**src/rtl/data_sync_tx.sv**
```systemverilog
// rtl/data_sync_tx.sv - source-side launcher for a bus-plus-enable CDC synchronizer
module data_sync_tx #(
  parameter int BUS_WIDTH   = 8,
  parameter int FIFO_DEPTH  = 4,
  parameter int HOLD_CYCLES = 4,
  parameter int GAP_CYCLES  = 4
) (
  input  logic                          CLK,
  input  logic                          RST,
  input  logic [BUS_WIDTH-1:0]          in_data,
  input  logic                          in_valid,
  output logic                          in_ready,
  output logic [BUS_WIDTH-1:0]          unsync_bus,
  output logic                          bus_enable,
  output logic                          busy,
  output logic                          tx_done,
  output logic [$clog2(FIFO_DEPTH):0]   fifo_count
);

  localparam int PTR_W   = $clog2(FIFO_DEPTH);
  localparam int MAX_CYC = (HOLD_CYCLES > GAP_CYCLES) ? HOLD_CYCLES : GAP_CYCLES;
  localparam int CNT_W   = $clog2(MAX_CYC) + 1;

  localparam logic [CNT_W-1:0] HOLD_LOAD = CNT_W'(HOLD_CYCLES - 1);
  localparam logic [CNT_W-1:0] GAP_LOAD  = CNT_W'(GAP_CYCLES - 1);
  localparam logic [CNT_W-1:0] CNT_ONE   = CNT_W'(1);
  localparam logic [PTR_W-1:0] PTR_ONE   = PTR_W'(1);
  localparam logic [PTR_W:0]   COUNT_ONE = (PTR_W+1)'(1);
  localparam logic [PTR_W:0]   COUNT_MAX = (PTR_W+1)'(FIFO_DEPTH);

  localparam logic [1:0] ST_IDLE   = 2'd0;
  localparam logic [1:0] ST_SETUP  = 2'd1;
  localparam logic [1:0] ST_ASSERT = 2'd2;
  localparam logic [1:0] ST_GAP    = 2'd3;

  logic [BUS_WIDTH-1:0] mem_q [FIFO_DEPTH];
  logic [PTR_W-1:0]     wr_ptr_q, wr_ptr_d, rd_ptr_q, rd_ptr_d;
  logic [PTR_W:0]       count_q, count_d;
  logic [1:0]           state_q, state_d;
  logic [CNT_W-1:0]     cnt_q, cnt_d;
  logic [BUS_WIDTH-1:0] bus_q, bus_d;
  logic                 en_q, en_d;
  logic                 done_q, done_d;
  logic                 push, pop, fifo_empty;

  assign in_ready   = (count_q != COUNT_MAX);
  assign fifo_empty = (count_q == '0);
  assign push       = in_valid & in_ready;

  // The bus only ever loads on the edge entering SETUP, so it is settled before the enable rises.
  always_comb begin
    state_d = state_q;
    cnt_d   = cnt_q;
    bus_d   = bus_q;
    en_d    = en_q;
    done_d  = 1'b0;
    pop     = 1'b0;
    case (state_q)
      ST_IDLE: begin
        if (!fifo_empty) begin
          pop     = 1'b1;
          bus_d   = mem_q[rd_ptr_q];
          state_d = ST_SETUP;
        end
      end
      ST_SETUP: begin
        en_d    = 1'b1;
        cnt_d   = HOLD_LOAD;
        state_d = ST_ASSERT;
      end
      ST_ASSERT: begin
        if (cnt_q == '0) begin
          en_d    = 1'b0;
          cnt_d   = GAP_LOAD;
          state_d = ST_GAP;
        end else begin
          cnt_d = cnt_q - CNT_ONE;
        end
      end
      default: begin
        if (cnt_q == '0) begin
          done_d = 1'b1;
          if (!fifo_empty) begin
            pop     = 1'b1;
            bus_d   = mem_q[rd_ptr_q];
            state_d = ST_SETUP;
          end else begin
            state_d = ST_IDLE;
          end
        end else begin
          cnt_d = cnt_q - CNT_ONE;
        end
      end
    endcase
  end

  always_comb begin
    wr_ptr_d = push ? (wr_ptr_q + PTR_ONE) : wr_ptr_q;
    rd_ptr_d = pop  ? (rd_ptr_q + PTR_ONE) : rd_ptr_q;
    case ({push, pop})
      2'b10:   count_d = count_q + COUNT_ONE;
      2'b01:   count_d = count_q - COUNT_ONE;
      default: count_d = count_q;
    endcase
  end

  always_ff @(posedge CLK) begin
    if (push) mem_q[wr_ptr_q] <= in_data;
  end

  always_ff @(posedge CLK or negedge RST) begin
    if (!RST) begin
      wr_ptr_q <= '0;
      rd_ptr_q <= '0;
      count_q  <= '0;
      state_q  <= ST_IDLE;
      cnt_q    <= '0;
      bus_q    <= '0;
      en_q     <= 1'b0;
      done_q   <= 1'b0;
    end else begin
      wr_ptr_q <= wr_ptr_d;
      rd_ptr_q <= rd_ptr_d;
      count_q  <= count_d;
      state_q  <= state_d;
      cnt_q    <= cnt_d;
      bus_q    <= bus_d;
      en_q     <= en_d;
      done_q   <= done_d;
    end
  end

  assign unsync_bus = bus_q;
  assign bus_enable = en_q;
  assign busy       = (state_q != ST_IDLE);
  assign tx_done    = done_q;
  assign fifo_count = count_q;

endmodule

```
**config.mk**
```make
export PLATFORM = asap7
export DESIGN_NAME = data_sync_tx
export DESIGN_NICKNAME = d
export VERILOG_FILES = /design/src/rtl/data_sync_tx.sv
export SDC_FILE = /design/constraint.sdc
export NUM_CORES = 1
export LEC_CHECK = 0
export ABC_AREA = 1
export ABC_CLOCK_PERIOD_IN_PS = 335
export BUFFER_PORTS_ARGS = -buffer_cell BUFx4_ASAP7_75t_R
export CAP_MARGIN = 40
export CORE_MARGIN = 1.2
export CORE_UTILIZATION = 59
export CORNER = TC
export DETAILED_ROUTE_END_ITERATION = 8
export GPL_TIMING_DRIVEN = 0
export PLACE_DENSITY_LB_ADDON = 0.15
export REMOVE_ABC_BUFFERS = 1
export SYNTH_ARGS = -nofsm -noshare
export SYNTH_HDL_FRONTEND = slang
export SYNTH_SLANG_ARGS = --single-unit
```
**constraint.sdc**
```tcl
# times in ps, capacitances in fF
create_clock -name CLK -period 335 [get_ports CLK]
set_clock_uncertainty 5 [all_clocks]
set_input_delay 67 -clock CLK [delete_from_list [all_inputs] [get_ports CLK]]
set_output_delay 67 -clock CLK [all_outputs]
set_load 5 [all_outputs]
```
==> reports/metrics.cfg, run 1 <==
[run_status]
status = completed

[pwr]
p_leak_nw = 31.3
p_seq_share_pct = 37.6
switching_share_pct = 39.7
p_comb_share_pct = 53.9
p_total_w = 0.00115
p_sw_w = 0.000458
vdd.ir_drop.worst_v = 0.00582
power.density_nw_per_um2 = 26200
p_int_w = 0.000696
pwr-share-clk_pct = 8.5

[setup_path]
worst_r2r_endpoint = mem_q[2][4]$_DFFE_PP_
ff2ff_path_depth = 5
r2r_start = fifo_count[0]$_DFFE_PN0P_
crit_arrival_ps = 250
required_ps = 263
cp-start-kind = flip-flop
cp_max_fo = 5
criticalPathCategory = reg -> out
rrSetupSlack_ps = 22
endpoint_kind = output port

[detailed_routing]
vias_per_cell = 6.05
avgRoutedWirePerCell_microns = 1.44
drtAntennaViolNets = 0
firstDrtPassIters = 4
drc = 0
routed_wl_microns = 568
first_iter_violations = 30
vias = 2383

[clock_tree]
cts_inserted_buffers = 5
cts_buffer_depth = 2
clk_latency_ps = 58
cts-root-buf = BUFx2
cts.sinks = 54
htreeDepth = 2
cts_tree = done
path_clk_slew_ps = 47

[sta]
setup-tns-final_ps = 0
fin_crit_ps = 322
hold_violations = 0
max_clock_freq_ghz = 3.11
setup_viol = 0
rsz0062_at_grt = no
slew_headroom_pct = 69.2
drv_slew = 0
worst_pin_slew_ps = 98.7
period_share_pct = 96.0

[logic_synthesis]
ys_warn_count = 1
synth.cell_area_sq_um = 39.2
yosysSeqAreaShare_pct = 45.1
yosys-top-cells-area = DFFHQNx1 (24%), DFFASRHQNx1 (21%), OA21x2 (9.4%)
yosysMostFrequentCell = NAND2x1
ys.flop_type = DFFHQNx1
async_flop_share_pct = 40.7
yosysTopAreaCell = DFFHQNx1
avgSynthCellArea_sq_um = 0.136
ys_ff_latch = 54
synth_top_area_share_pct = 23.8
synth_common_cells = NAND2x1 (38), NOR2x1 (37), INVx1 (36), OA21x2 (36), DFFHQNx1 (32)
synth_cell_types = 23
synth_cells = 289

[placement]
place_area_sq_um = 42.4
io_buffers = 25
gp_congestion = 0.549
dp_hpwl_microns = 376

[die]
num_io_pins = 26
coreArea_sq_um = 63.4
die_area_sq_um = 111
die-width_microns = 10.6
dieHeight_microns = 10.6
initial_utilization_pct = 61.8
rows = 29

[final_layout]
nFillCells = 351
layout.nets = 346
multi_input_area_sq_um = 18.0
diodes = 0
drive_above_1_share_pct = 28.9
fin_area_sq_um = 44.1
areaGrowthSynthToFinish_pct = 12.6
seq_area_sq_um = 17.7

[grt]
track_usage_pct = 6.59
grt_overflow_total = 0
grt_pass1_vias = 2122
grt_start_max_net_pins = 23
grt_pass1_wl_microns = 962

[run]
maxCapViolCount = 0

[worst_hold_path]
hp-class = in -> async

## metal layers
layer	GRT usage, %	wire (microns)	share of wire [%]
M7	0	0	0
M6	0	0	0
M5	1.81	15	2.6
M4	1.74	36	6.3
M3	12.5	274	48
M2	16.1	241	42
## state kept, by name, summed over array words and instances, names as in the netlist
signal	cells
mem_q	32
unsync_bus	8
cnt_q	3
fifo_count	3
rd_ptr_q	2
state_q	2
wr_ptr_q	2
bus_enable	1
tx_done	1
## power by group through the flow
stage               sequential (W)  clock (W)  combinational [W]
finish                    0.000434  0.0000977           0.000622
floorplan                 0.000449          0           0.000497
global route              0.000442   0.000103           0.000657
detailed placement        0.000460          0           0.000581
global placement          0.000460          0           0.000575
CTS                       0.000446  0.0000986           0.000593
## stage by stage
stage | worst slack [ps] | hold WS (ps) | utilization (%) | std cells
after detailed placement | -39.2 | 54.0 | 66.8 | 377
after global routing | 2.12 | 13.8 | 69.6 | 394
after CTS | 2.69 | 1.89 | 68.4 | 386
after floorplan | 2.78 | 40.8 | - | 294
final | 13.3 | 16.2 | 69.6 | 394
after global placement | -38.4 | 53.2 | 66.8 | 377
## layout make-up
cell class | count | share of cell area, %
repair buffers | 34 | 7.67
well taps | 58 | 3.83
multi-input cells | 182 | 40.8
flip-flops and latches | 54 | 40.1
tie cells | 22 | 2.18
clock buffers | 8 | 1.88
inverters | 36 | 3.57
## cells by family after synthesis
group	synth area share [%]
and+or+nand+nor	22.3
AOI/OAI and AO/OA	20.5
DFF	45.1
buffers and inverters	9.08
xor gates and xnor gates	2.86
other	0.112
## worst max path at each step
| stage | from | endpoint | slack (ps) | cells after the start |
|---|---|---|---|---|
| global placement | rd_ptr_q[1]$_DFFE_PN0P_ | unsync_bus[2]$_DFFE_PN0P_ | -38 | 5 |
| detailed placement | rd_ptr_q[1]$_DFFE_PN0P_ | unsync_bus[2]$_DFFE_PN0P_ | -39 | 5 |
| global route | fifo_count[0]$_DFFE_PN0P_ | in_ready | 2 | 4 |
| CTS | state_q[0]$_DFFE_PN0P_ | fifo_count[2]$_DFFE_PN0P_ | 3 | 6 |
| finish | fifo_count[0]$_DFFE_PN0P_ | in_ready | 13 | 4 |
| floorplan | rd_ptr_q[1]$_DFFE_PN0P_ | unsync_bus[2]$_DFFE_PN0P_ | 3 | 5 |
## placed cells by master (no fill, tap or decap), types with 3 or more instances in the layout
master,n
NAND2x2,3
BUFx4,25
AND2x2,4
DFFASRHQNx1,22
OAI21x1,7
DFFHQNx1,32
OA21x2,36
BUFx3,7
INVx1,36
TIEHIx1,22
AO21x1,31
AOI21x1,5
AND3x1,4
NAND2x1,38
NOR2x1,36
NAND3x1,4
BUFx2,6
XOR2x2,6
## worst max-delay path, stage by stage (launching register included)
cell	delay [ps]
DFFASRHQNx1	88
NAND2x2	34
INVx1	22
NAND2x1	14
BUFx4	32
## what timing repair did
item | CTS | global route
gates resized for setup | 2 | 1
hold buffers | 0 | 1
setup buffers | 1 | 7
hold endpoints to repair | 0 | 4
endpoints found under the setup margin | 21 | 5
Power figures use the tool's default switching activity.
==> run 2: changes to the inputs <==
--- a/config.mk
+++ b/config.mk
@@ -15,7 +15,6 @@
 export DETAILED_ROUTE_END_ITERATION = 8
 export GPL_TIMING_DRIVEN = 0
 export PLACE_DENSITY_LB_ADDON = 0.15
-export REMOVE_ABC_BUFFERS = 1
 export SYNTH_ARGS = -nofsm -noshare
 export SYNTH_HDL_FRONTEND = slang
 export SYNTH_SLANG_ARGS = --single-unit
==> run 2 against run 1 <==
Effect of this change:
- critical path depth grew 1
- wire length grew 7.7%
- hold slack gained 0.31 ps
- cell count grew 2.0%
- global-route usage grew 0.50 points
- first-iteration DRC count grew 67%
==> reports/metrics.cfg, run 2 (synthesis gave the netlist of run 1 again) <==
[grt]
grt_pass1_vias = 2201
grt_overflow_total = 0
track_usage_pct = 7.10
grt_start_max_net_pins = 23
grt_pass1_wl_mm = 1.01

[clock_tree]
htreeDepth = 2
clk_latency_ps = 60
cts_buffer_depth = 2
cts_tree = done
cts_resized = 0
path_clk_slew_ps = 50
cts.sinks = 54
ctsHoldBuffers = 0
cts-root-buf = BUFx2
postCtsSetupRepairBufs = 0
cts_inserted_buffers = 5

[setup_path]
crit_arrival_ps = 235
ff2ff_path_depth = 7
cp_max_fo = 5
worst_r2r_endpoint = mem_q[3][3]$_DFFE_PP_
cp-start-kind = flip-flop
path_delay_family = buffers and inverters
slowest_stage = DFFASRHQNx1
cp-endpoint = in_ready
required_ps = 263
critPathMaxStageDelay_ps = 67
endpoint_kind = output port
rrSetupSlack_ps = 37
cp-startpoint = fifo_count[0]$_DFFE_PN0P_
cp_num_cells = 5
critPathBufInv = 3
criticalPathCategory = reg -> out
worstPathCellList = BUFx6f > NAND2x2 > INVx1 > NAND2x1 > BUFx4
r2r_start = fifo_count[1]$_DFFE_PN0P_

[detailed_routing]
vias_per_cell = 5.98
vias = 2402
drtAntennaViolNets = 0
drc = 0
first_iter_violations = 50
dr_wl_m3_microns = 293
firstDrtPassIters = 4
avgRoutedWirePerCell_microns = 1.52
dr_wl_m4_microns = 44
wl_m2_microns = 254
routed_wl_microns = 612

[sta]
drv_slew = 0
worst_pin_slew_ps = 97.9
rsz0062_at_grt = no
hold_violations = 0
max_clock_freq_ghz = 3.26
period_share_pct = 91.7
setup_viol = 0
hold_slack_ps = 16.5
fin_crit_ps = 307
slew_headroom_pct = 69.4
setup-tns-final_ps = 0

[final_layout]
utilization_pct = 71.0
diodes = 0
regMostFlops = mem_q
final_common_cell = NAND2x1
largest_register_ffs = 32
drive_above_1_share_pct = 29.7
stdcell_count = 402
areaGrowthSynthToFinish_pct = 15.0
layout.nets = 354
layout_common_cells = NAND2x1 (38), NOR2x1 (37), INVx1 (36), OA21x2 (36), DFFHQNx1 (32)

[run_status]
status = completed

[die]
initial_utilization_pct = 61.8
rows = 29
coreArea_sq_um = 63.4
die_area_sq_um = 111
dieHeight_microns = 10.6
num_io_pins = 26
die-width_microns = 10.6

[placement]
dp_hpwl_microns = 452
io_buffers = 25
dp_cells = 393
gp_congestion = 0.539

[pwr]
vdd.ir_drop.worst_v = 0.00506
power.density_nw_per_um2 = 25800
p_leak_nw = 33.6

[worst_hold_path]
hp-class = in -> async

[run]
maxCapViolCount = 0

==> run 2: cell types whose count changed in the layout (fill, tap and decap cells not counted), sizes merged <==
cell | previous run | this run
BUF | 42 | 49
INV | 36 | 37
==> run 2: layout make-up <==
type	count	area, sq um
Fill cell	356	18.4
Multi-Input combinational cell	182	17.9
Sequential cell	54	17.7
Timing Repair Buffer	26	2.62
Buffer	16	1.98
Tap cell	58	1.69
Inverter	36	1.57
Tie cell	22	0.962
Clock buffer	7	0.554
Clock inverter	1	0.0729
==> run 2: per-stage QoR <==
stage / power (W) / instance area, sq um / setup slack (ps)
2_1_floorplan: 0.000991 / 40.1 / 58.5
3_3_place_gp: 0.00108 / 44.4 / 43.0
3_5_place_dp: 0.00109 / 44.4 / 38.6
4_1_cts: 0.00117 / 45.0 / 24.6
5_1_grt: 0.00121 / 45.1 / 16.9
6_report: 0.00116 / 45.1 / 27.8
==> run 2: worst register-to-register path, stage delays in order (launching register included) <==
cell and delay [ps]:
DFFASRHQNx1 67, BUFx6f 24, NAND2x2 15, OAI21x1 50, NOR2x2 37, NAND2x2 39, BUFx12f 30, OA21x2 24
==> run 2: layer usage <==
layer  vias to the layer above  track usage [%]  part of all wire (%)
M3                         105             13.9                    48
M1                         993                -                     -
M7                           -                0                     0
M2                        1283             16.4                    42
M6                           0                0                     0
M5                           0             2.52                   3.3
M4                          21             1.78                   7.2
==> run 2: report_power, final <==
| part | internal, W | switching [W] | leakage, nW |
|---|---|---|---|
| registers | 0.000346 | 0.0000672 | 11.1 |
| logic | 0.000328 | 0.000340 | 21.9 |
| clock network | 0.0000249 | 0.0000581 | 0.622 |
==> run 2: how the worst min path moves through the flow <==
stage	start	to	depth (start not counted)
global placement	bus_enable$_DFFE_PN0P_	bus_enable$_DFFE_PN0P_	1
CTS	RST	bus_enable$_DFFE_PN0P_	1
floorplan	RST	bus_enable$_DFFE_PN0P_	0
detailed placement	unsync_bus[2]$_DFFE_PN0P_	unsync_bus[2]$_DFFE_PN0P_	1
finish	RST	rd_ptr_q[0]$_DFFE_PN0P_	2
global route	RST	state_q[0]$_DFFE_PN0P_	2
